### config.mk
export PLATFORM = asap7
export DESIGN_NAME = mlp_host_ctrl
export DESIGN_NICKNAME = d
export VERILOG_FILES = /design/src/rtl/mlp_host_pkg.sv /design/src/rtl/mlp_load_decoder.sv /design/src/rtl/mlp_host_ctrl.sv
export SDC_FILE = /design/constraint.sdc
export NUM_CORES = 2
export LEC_CHECK = 0
export ABC_AREA = 1
export BUFFER_PORTS_ARGS = -buffer_cell BUFx2_ASAP7_75t_R
export CAP_MARGIN = 20
export CORE_ASPECT_RATIO = 1.5
export CORE_MARGIN = 3
export CORE_UTILIZATION = 30
export CORNER = BC
export CTS_CLUSTER_DIAMETER = 8
export DETAILED_ROUTE_END_ITERATION = 6
export GPL_TIMING_DRIVEN = 0
export PLACE_DENSITY = 0.61
export SLEW_MARGIN = 40
export SYNTH_ARGS = -nofsm -noshare
export SYNTH_HDL_FRONTEND = slang
export SYNTH_SLANG_ARGS = --single-unit
### constraint.sdc
# times in ps, capacitances in fF
create_clock -name clk -period 484 [get_ports clk]
set_clock_uncertainty 20 [all_clocks]
set_input_delay 24.2 -clock clk [delete_from_list [all_inputs] [get_ports clk]]
set_output_delay 24.2 -clock clk [all_outputs]
set_load 3 [all_outputs]
### src/rtl/mlp_host_pkg.sv
// Shared types and load-map helpers for the MLP host controller.
// Region bases follow the load order: weights1, biases1, weights2, biases2, data_in.
package mlp_host_pkg;

  localparam int WORD_W = 32;

  typedef enum logic [1:0] {
    LOAD   = 2'd0,
    RUN    = 2'd1,
    UNLOAD = 2'd2
  } state_t;

  typedef enum logic [2:0] {
    RGN_W1  = 3'd0,
    RGN_B1  = 3'd1,
    RGN_W2  = 3'd2,
    RGN_B2  = 3'd3,
    RGN_DIN = 3'd4
  } region_t;

  function automatic int n_load(int i, int h, int o, int c);
    return i*h + c*h + h*o + c*o + c*i;
  endfunction

  function automatic int base_b1(int i, int h, int o, int c);
    return i*h;
  endfunction

  function automatic int base_w2(int i, int h, int o, int c);
    return i*h + c*h;
  endfunction

  function automatic int base_b2(int i, int h, int o, int c);
    return i*h + c*h + h*o;
  endfunction

  function automatic int base_din(int i, int h, int o, int c);
    return i*h + c*h + h*o + c*o;
  endfunction

  // Index width that stays at least one bit even for a single-entry range.
  function automatic int idx_w(int n);
    return (n > 1) ? $clog2(n) : 1;
  endfunction

endpackage

### src/rtl/mlp_load_decoder.sv
// Maps a flat load index onto the target array and the element offset within it.
module mlp_load_decoder
  import mlp_host_pkg::*;
#(
  parameter int INPUT_SIZE  = 4,
  parameter int HIDDEN_SIZE = 4,
  parameter int OUTPUT_SIZE = 1,
  parameter int COUNT       = 1,
  parameter int IW          = idx_w(n_load(INPUT_SIZE, HIDDEN_SIZE, OUTPUT_SIZE, COUNT))
) (
  input  logic [IW-1:0] load_idx,
  output region_t       region,
  output logic [IW-1:0] offset
);

  localparam int B_B1  = base_b1(INPUT_SIZE, HIDDEN_SIZE, OUTPUT_SIZE, COUNT);
  localparam int B_W2  = base_w2(INPUT_SIZE, HIDDEN_SIZE, OUTPUT_SIZE, COUNT);
  localparam int B_B2  = base_b2(INPUT_SIZE, HIDDEN_SIZE, OUTPUT_SIZE, COUNT);
  localparam int B_DIN = base_din(INPUT_SIZE, HIDDEN_SIZE, OUTPUT_SIZE, COUNT);

  always_comb begin
    region = RGN_W1;
    offset = load_idx;
    if (load_idx >= IW'(B_DIN)) begin
      region = RGN_DIN;
      offset = load_idx - IW'(B_DIN);
    end else if (load_idx >= IW'(B_B2)) begin
      region = RGN_B2;
      offset = load_idx - IW'(B_B2);
    end else if (load_idx >= IW'(B_W2)) begin
      region = RGN_W2;
      offset = load_idx - IW'(B_W2);
    end else if (load_idx >= IW'(B_B1)) begin
      region = RGN_B1;
      offset = load_idx - IW'(B_B1);
    end
  end

endmodule

### src/rtl/mlp_host_ctrl.sv
// Host-side initiator: loads MLP arrays from a word stream, runs the core with a
// done timeout, and streams captured results back out.
module mlp_host_ctrl
  import mlp_host_pkg::*;
#(
  parameter int INPUT_SIZE  = 4,
  parameter int HIDDEN_SIZE = 4,
  parameter int OUTPUT_SIZE = 1,
  parameter int COUNT       = 1,
  parameter int TIMEOUT     = 1024
) (
  input  logic                                    clk,
  input  logic                                    rst,
  input  logic                                    s_valid,
  output logic                                    s_ready,
  input  logic [WORD_W-1:0]                       s_data,
  output logic                                    m_valid,
  input  logic                                    m_ready,
  output logic [WORD_W-1:0]                       m_data,
  output logic                                    busy,
  output logic                                    timeout_err,
  output logic                                    mlp_enable,
  input  logic                                    mlp_done,
  output logic                                    mlp_clear,
  output logic [INPUT_SIZE*HIDDEN_SIZE*WORD_W-1:0]  mlp_weights1,
  output logic [COUNT*HIDDEN_SIZE*WORD_W-1:0]       mlp_biases1,
  output logic [HIDDEN_SIZE*OUTPUT_SIZE*WORD_W-1:0] mlp_weights2,
  output logic [COUNT*OUTPUT_SIZE*WORD_W-1:0]       mlp_biases2,
  output logic [COUNT*INPUT_SIZE*WORD_W-1:0]        mlp_data_in,
  input  logic [COUNT*OUTPUT_SIZE*WORD_W-1:0]       mlp_data_out
);

  localparam int N_LOAD = n_load(INPUT_SIZE, HIDDEN_SIZE, OUTPUT_SIZE, COUNT);
  localparam int N_OUT  = COUNT * OUTPUT_SIZE;
  localparam int IW     = idx_w(N_LOAD);
  localparam int OW     = idx_w(N_OUT);
  localparam int TW     = idx_w(TIMEOUT);

  // Handshakes: a word moves on s_valid&&s_ready (s_*) or m_valid&&m_ready (m_*);
  // the sender holds valid and data stable until the word is taken.
  state_t          state, state_next;
  logic [IW-1:0]   load_idx;
  logic [OW-1:0]   out_idx;
  logic [TW-1:0]   timer;
  logic [N_OUT*WORD_W-1:0] result_q;
  region_t         region;
  logic [IW-1:0]   offset;
  logic            s_fire, m_fire, load_last, out_last, timer_hit, capture, abort;

  mlp_load_decoder #(
    .INPUT_SIZE (INPUT_SIZE),
    .HIDDEN_SIZE(HIDDEN_SIZE),
    .OUTPUT_SIZE(OUTPUT_SIZE),
    .COUNT      (COUNT),
    .IW         (IW)
  ) u_decoder (
    .load_idx(load_idx),
    .region  (region),
    .offset  (offset)
  );

  always_ff @(posedge clk) begin
    if (rst) state <= LOAD;
    else     state <= state_next;
  end

  always_comb begin
    state_next = state;
    s_ready    = (state == LOAD) && !rst;
    m_valid    = (state == UNLOAD);
    busy       = (state != LOAD);
    s_fire     = s_valid && s_ready;
    m_fire     = m_valid && m_ready;
    load_last  = (load_idx == IW'(N_LOAD - 1));
    out_last   = (out_idx == OW'(N_OUT - 1));
    timer_hit  = (timer == TW'(TIMEOUT - 1));
    capture    = 1'b0;
    abort      = 1'b0;
    case (state)
      LOAD:   if (s_fire && load_last) state_next = RUN;
      RUN: begin
        // done takes priority over a timeout landing in the same cycle
        if (mlp_done) begin
          capture    = 1'b1;
          state_next = UNLOAD;
        end else if (timer_hit) begin
          abort      = 1'b1;
          state_next = LOAD;
        end
      end
      UNLOAD: if (m_fire && out_last) state_next = LOAD;
      default: state_next = LOAD;
    endcase
  end

  always_ff @(posedge clk) begin
    if (rst) begin
      load_idx    <= '0;
      out_idx     <= '0;
      timer       <= '0;
      mlp_enable  <= 1'b0;
      mlp_clear   <= 1'b0;
      timeout_err <= 1'b0;
    end else begin
      // One pulse on leaving RUN clears a sticky done before the next batch.
      mlp_clear <= capture || abort;
      timer     <= (state == RUN) ? timer + TW'(1) : '0;
      if (s_fire) load_idx <= load_last ? '0 : load_idx + IW'(1);
      if (m_fire) out_idx  <= out_last  ? '0 : out_idx + OW'(1);
      if (s_fire && load_last) mlp_enable <= 1'b1;
      if (capture || abort)    mlp_enable <= 1'b0;
      if (abort)               timeout_err <= 1'b1;
    end
  end

  always_ff @(posedge clk) begin
    if (rst) begin
      mlp_weights1 <= '0;
      mlp_biases1  <= '0;
      mlp_weights2 <= '0;
      mlp_biases2  <= '0;
      mlp_data_in  <= '0;
      result_q     <= '0;
    end else begin
      if (s_fire) begin
        case (region)
          RGN_W1:  mlp_weights1[int'(offset)*WORD_W +: WORD_W] <= s_data;
          RGN_B1:  mlp_biases1[int'(offset)*WORD_W +: WORD_W]  <= s_data;
          RGN_W2:  mlp_weights2[int'(offset)*WORD_W +: WORD_W] <= s_data;
          RGN_B2:  mlp_biases2[int'(offset)*WORD_W +: WORD_W]  <= s_data;
          RGN_DIN: mlp_data_in[int'(offset)*WORD_W +: WORD_W]  <= s_data;
          default: ;
        endcase
      end
      if (capture) result_q <= mlp_data_out;
    end
  end

  assign m_data = result_q[int'(out_idx)*WORD_W +: WORD_W];

endmodule
==> out/qor.tcl <==
set qor(outcome) {complete, no violations}
set qor(remaining_drc_errors) 0
set qor(grt_first_pass_wirelength_mm) 38.3
set qor(place_ws_ps) 93.6
set qor(critPathCaptureType) {flip-flop}
set qor(reg2reg_to) {mlp_weights1[470]$_SDFFE_PP0P_}
set qor(cts.sinks) 980
set qor(fmax_mhz) 2460
set qor(report.final.setup_viol) 0
set qor(yosys.cell_types.count) 31
set qor(cts_htree_levels) 3
set qor(design.portCount) 1035
set qor(totalWireLength_mm) 29.6
set qor(grt_start_max_net_pins) 27
set qor(synth_top_area_share_pct) 44.2
set qor(timing.max_slew.rel_slack_pct) 43.3
set qor(design.core.area_um2) 2140
set qor(ys_warn_count) 1
set qor(average_wire_length_per_cell_after_detail_routing_um) 3.99
set qor(placement_rows) 209
set qor(route.m3.wl_mm) 13.3
set qor(worstSetupStartpoint) {state[1]$_SDFFE_PP0P_}
set qor(clockRootBuffer) {BUFx16f_ASAP7_75t_R}
set qor(hold-worst-slack_ps) 16.9
set qor(die_y_um) 62.9
set qor(worst_setup_slack_after_layout_ps) 77.1
set qor(fin_crit_sh_pct) 84.1
set qor(m4_length_mm) 4.44
set qor(worstMarginPinSlew_ps) 182
set qor(prevailing_post_synth_register_cell) {DFFHQNx1_ASAP7_75t_R}
set qor(drive_above_1_share_pct) 37.6
set qor(dr.first_iter.drc_count) 869
set qor(reg2reg_setup_slack_ps) 77
set qor(synth.largest_area_cell) {DFFHQNx1_ASAP7_75t_R}
set qor(regToRegStartpoint) {state[1]$_SDFFE_PP0P_}
set qor(post-route-min-period_ps) 407
set qor(clk_transition_reported_paths_ps) 13
set qor(clkLatencyLatePin_ps) 79
set qor(antenna_cells) 0
set qor(hold_path_class) {reg2reg}
set qor(first_global_vias) 46200
set qor(leak_pwr_nw) 537
set qor(cp_max_fo) 10
set qor(clock_buffer_count_from_cts) 69
set qor(hold_viol_final) 0
set qor(clock_tree.buffer_depth) 3
set qor(timing.final.max_slew_violations) 0
set qor(synthesis.area_um2) 647
set qor(postCtsSetupRepairBufs) 0
set qor(kind_of_critical_path) {reg2reg}
set qor(cp-endpoint) {mlp_weights1[470]$_SDFFE_PP0P_}
set qor(syn_nets) 5382
set qor(vias) 53700
set qor(critPathLaunchType) {flip-flop}
set qor(grt_remaining_overflow) 0
set qor(critPathArrivalTime_ps) 457
set qor(synth.yosys.seq_area_share_pct) 44.2
set qor(synth_seq_cells) 980
set qor(powerDensity_nw_per_um2) 8790
set qor(vdd.ir_drop.worst_v) 0.00720
set qor(report.power.total_mw) 7.16
set qor(max_capacitance_violation_count) 0
set qor(initial_cell_density_of_the_core_pct) 30.3
set qor(dr.pass1.iters) 5
set qor(via_density) 7.25
set qor(floorplan.die.width_um) 43.9
set qor(cts_tree) {built}
set qor(syn_area_per_cell_um2) 0.122
set qor(port-buffer-count) 1021
set qor(global_route.usage.total_pct) 12.2
set qor(antenna_violating_nets_post_route) 0
set qor(half_perimeter_wire_length_after_placement_mm) 22.8
set qor(rsz0062_at_grt) {no}
set qor(areaGrowthSynthToFinish_pct) 26.0
set qor(post_synth_inst_count) 5313
set qor(timing.critical_path.required_ps) 534
set qor(fin_tns_setup_ps) 0
set qor(ys_top_cells_by_area) {DFFHQNx1_ASAP7_75t_R 44%, NOR2x1_ASAP7_75t_R 8.9%, INVx1_ASAP7_75t_R 7.2%, NAND2x1_ASAP7_75t_R 7.0%, AOI21x1_ASAP7_75t_R 6.5%}
set qor(drt-m2-wl_mm) 10.7
set qor(finish.net_count) 6908
set qor(floorplan.die_area_um2) 2760
set qor(worst-r2r-cell-count) 12
set qor(async_reset_ff_share_pct) 0
set qor(gp_congestion) 0.610
-- cells in the mapped netlist (2+ instances only) --
| cell | number |
|---|---|
| NAND2x1_ASAP7_75t_R | 516 |
| INVx1_ASAP7_75t_R | 1062 |
| OR5x1_ASAP7_75t_R | 2 |
| NAND3x1_ASAP7_75t_R | 46 |
| NOR2x2_ASAP7_75t_R | 10 |
| AOI211x1_ASAP7_75t_R | 91 |
| NAND2x2_ASAP7_75t_R | 9 |
| OA21x2_ASAP7_75t_R | 366 |
| INVx2_ASAP7_75t_R | 9 |
| AOI21x1_ASAP7_75t_R | 360 |
| BUFx3_ASAP7_75t_R | 33 |
| AO21x1_ASAP7_75t_R | 305 |
| OA211x2_ASAP7_75t_R | 40 |
| AND3x1_ASAP7_75t_R | 134 |
| AND2x2_ASAP7_75t_R | 199 |
| AND4x1_ASAP7_75t_R | 6 |
| OR4x1_ASAP7_75t_R | 8 |
| OR3x1_ASAP7_75t_R | 14 |
| BUFx2_ASAP7_75t_R | 338 |
| OAI21x1_ASAP7_75t_R | 114 |
| DFFHQNx1_ASAP7_75t_R | 980 |
| NOR3x1_ASAP7_75t_R | 5 |
| NOR2x1_ASAP7_75t_R | 658 |
-- registers in the layout (all words and copies together), names as in the netlist, 5 cells and up --
register      flops
mlp_biases1     128
mlp_weights1    512
timer            10
mlp_data_in     128
mlp_weights2    128
load_idx          5
result_q         32
mlp_biases2      32
-- layout make-up --
class / count / area, µm²
clock inverter: 43 / 14.1
multi-input combinational: 2886 / 286
clock buffer: 82 / 32.5
inverter: 1072 / 47.0
buffer: 375 / 28.0
sequential: 980 / 286
timing repair buffer: 1455 / 106
fill: 10400 / 1320
tap: 523 / 15.3
-- critical path, stage by stage (launching register included) --
cell and delay (ps):
DFFHQNx1_ASAP7_75t_R 52, NAND2x2_ASAP7_75t_R 22, NOR2x1_ASAP7_75t_R 25, NAND2x1_ASAP7_75t_R 42, NOR2x1_ASAP7_75t_R 46, INVx2_ASAP7_75t_R 32
NOR2x1_ASAP7_75t_R 39, BUFx2_ASAP7_75t_R 42, NOR2x1_ASAP7_75t_R 13, AO21x1_ASAP7_75t_R 13, BUFx2_ASAP7_75t_R 13, AND2x2_ASAP7_75t_R 13
BUFx2_ASAP7_75t_R 12
-- report_power, final --
group / switching, mW / total (mW) / internal (mW)
clock: 1.51 / 3.67 / 2.16
combinational: 0.299 / 0.425 / 0.125
sequential: 0.00258 / 3.06 / 3.06
-- through the flow --
step,util (%),instances,area (µm²)
3_5_place_dp,34.5,6857,737
4_1_cts,38.1,7416,815
2_1_floorplan,-,5313,647
3_3_place_gp,34.5,6857,737
5_1_grt,38.1,7416,815
6_report,38.1,7416,815
-- placed cells by master, fill, tap and decap left out, types with 10 or more instances in the layout --
cell type,Yosys,layout
BUFx2_ASAP7_75t_R,338,1797
INVx1_ASAP7_75t_R,1062,1062
DFFHQNx1_ASAP7_75t_R,980,980
NOR2x1_ASAP7_75t_R,658,658
NAND2x1_ASAP7_75t_R,516,516
OA21x2_ASAP7_75t_R,366,366
AOI21x1_ASAP7_75t_R,360,360
AO21x1_ASAP7_75t_R,305,305
AND2x2_ASAP7_75t_R,199,199
AND3x1_ASAP7_75t_R,134,134
OAI21x1_ASAP7_75t_R,114,114
AOI211x1_ASAP7_75t_R,91,91
BUFx24_ASAP7_75t_R,0,71
NAND3x1_ASAP7_75t_R,46,46
OA211x2_ASAP7_75t_R,40,40
BUFx3_ASAP7_75t_R,33,33
OR3x1_ASAP7_75t_R,14,14
NOR2x2_ASAP7_75t_R,10,10
-- worst min-delay path by stage --
stage | start | to | slack (ps) | cells after the start
CTS | s_data[16] | mlp_data_in[16]$_SDFFE_PP0P_ | 0.2 | 5
floorplan | mlp_data_out[0] | result_q[0]$_SDFFE_PP0P_ | 10 | 1
finish | mlp_weights1[361]$_SDFFE_PP0P_ | mlp_weights1[361]$_SDFFE_PP0P_ | 17 | 1
detailed placement | mlp_weights1[361]$_SDFFE_PP0P_ | mlp_weights1[361]$_SDFFE_PP0P_ | 17 | 1
global placement | timeout_err$_SDFFE_PP0P_ | timeout_err$_SDFFE_PP0P_ | 16 | 1
global route | s_data[12] | mlp_weights1[76]$_SDFFE_PP0P_ | 12 | 6
-- routing by layer --
layer	up-vias	track usage (%)	part of all wire, %
M3	4047	23.6	45
M6	0	0	0.014
M4	683	7.55	15
M2	29800	25.7	36
M5	6	3.00	4.0
M7	-	0	0
M1	19200	-	-
-- logic make-up (layout without fill, tap and decap cells) --
| logic type | after synthesis | count (layout) | synth area share [%] |
|---|---|---|---|
| buffers and inverters | 1447 | 3027 | 11.6 |
| AO/OA/AOI/OAI | 1277 | 1277 | 21.7 |
| flip-flops | 980 | 980 | 44.2 |
| AND/OR/NAND/NOR | 1608 | 1608 | 22.5 |
| XOR/XNOR | 1 | 1 | 0.0248 |
-- timing repair --
item	in CTS	in global routing
endpoints found under the hold margin	599	0
hold buffers	434	0
resized for setup	0	0
Power figures use the tool's default switching activity.
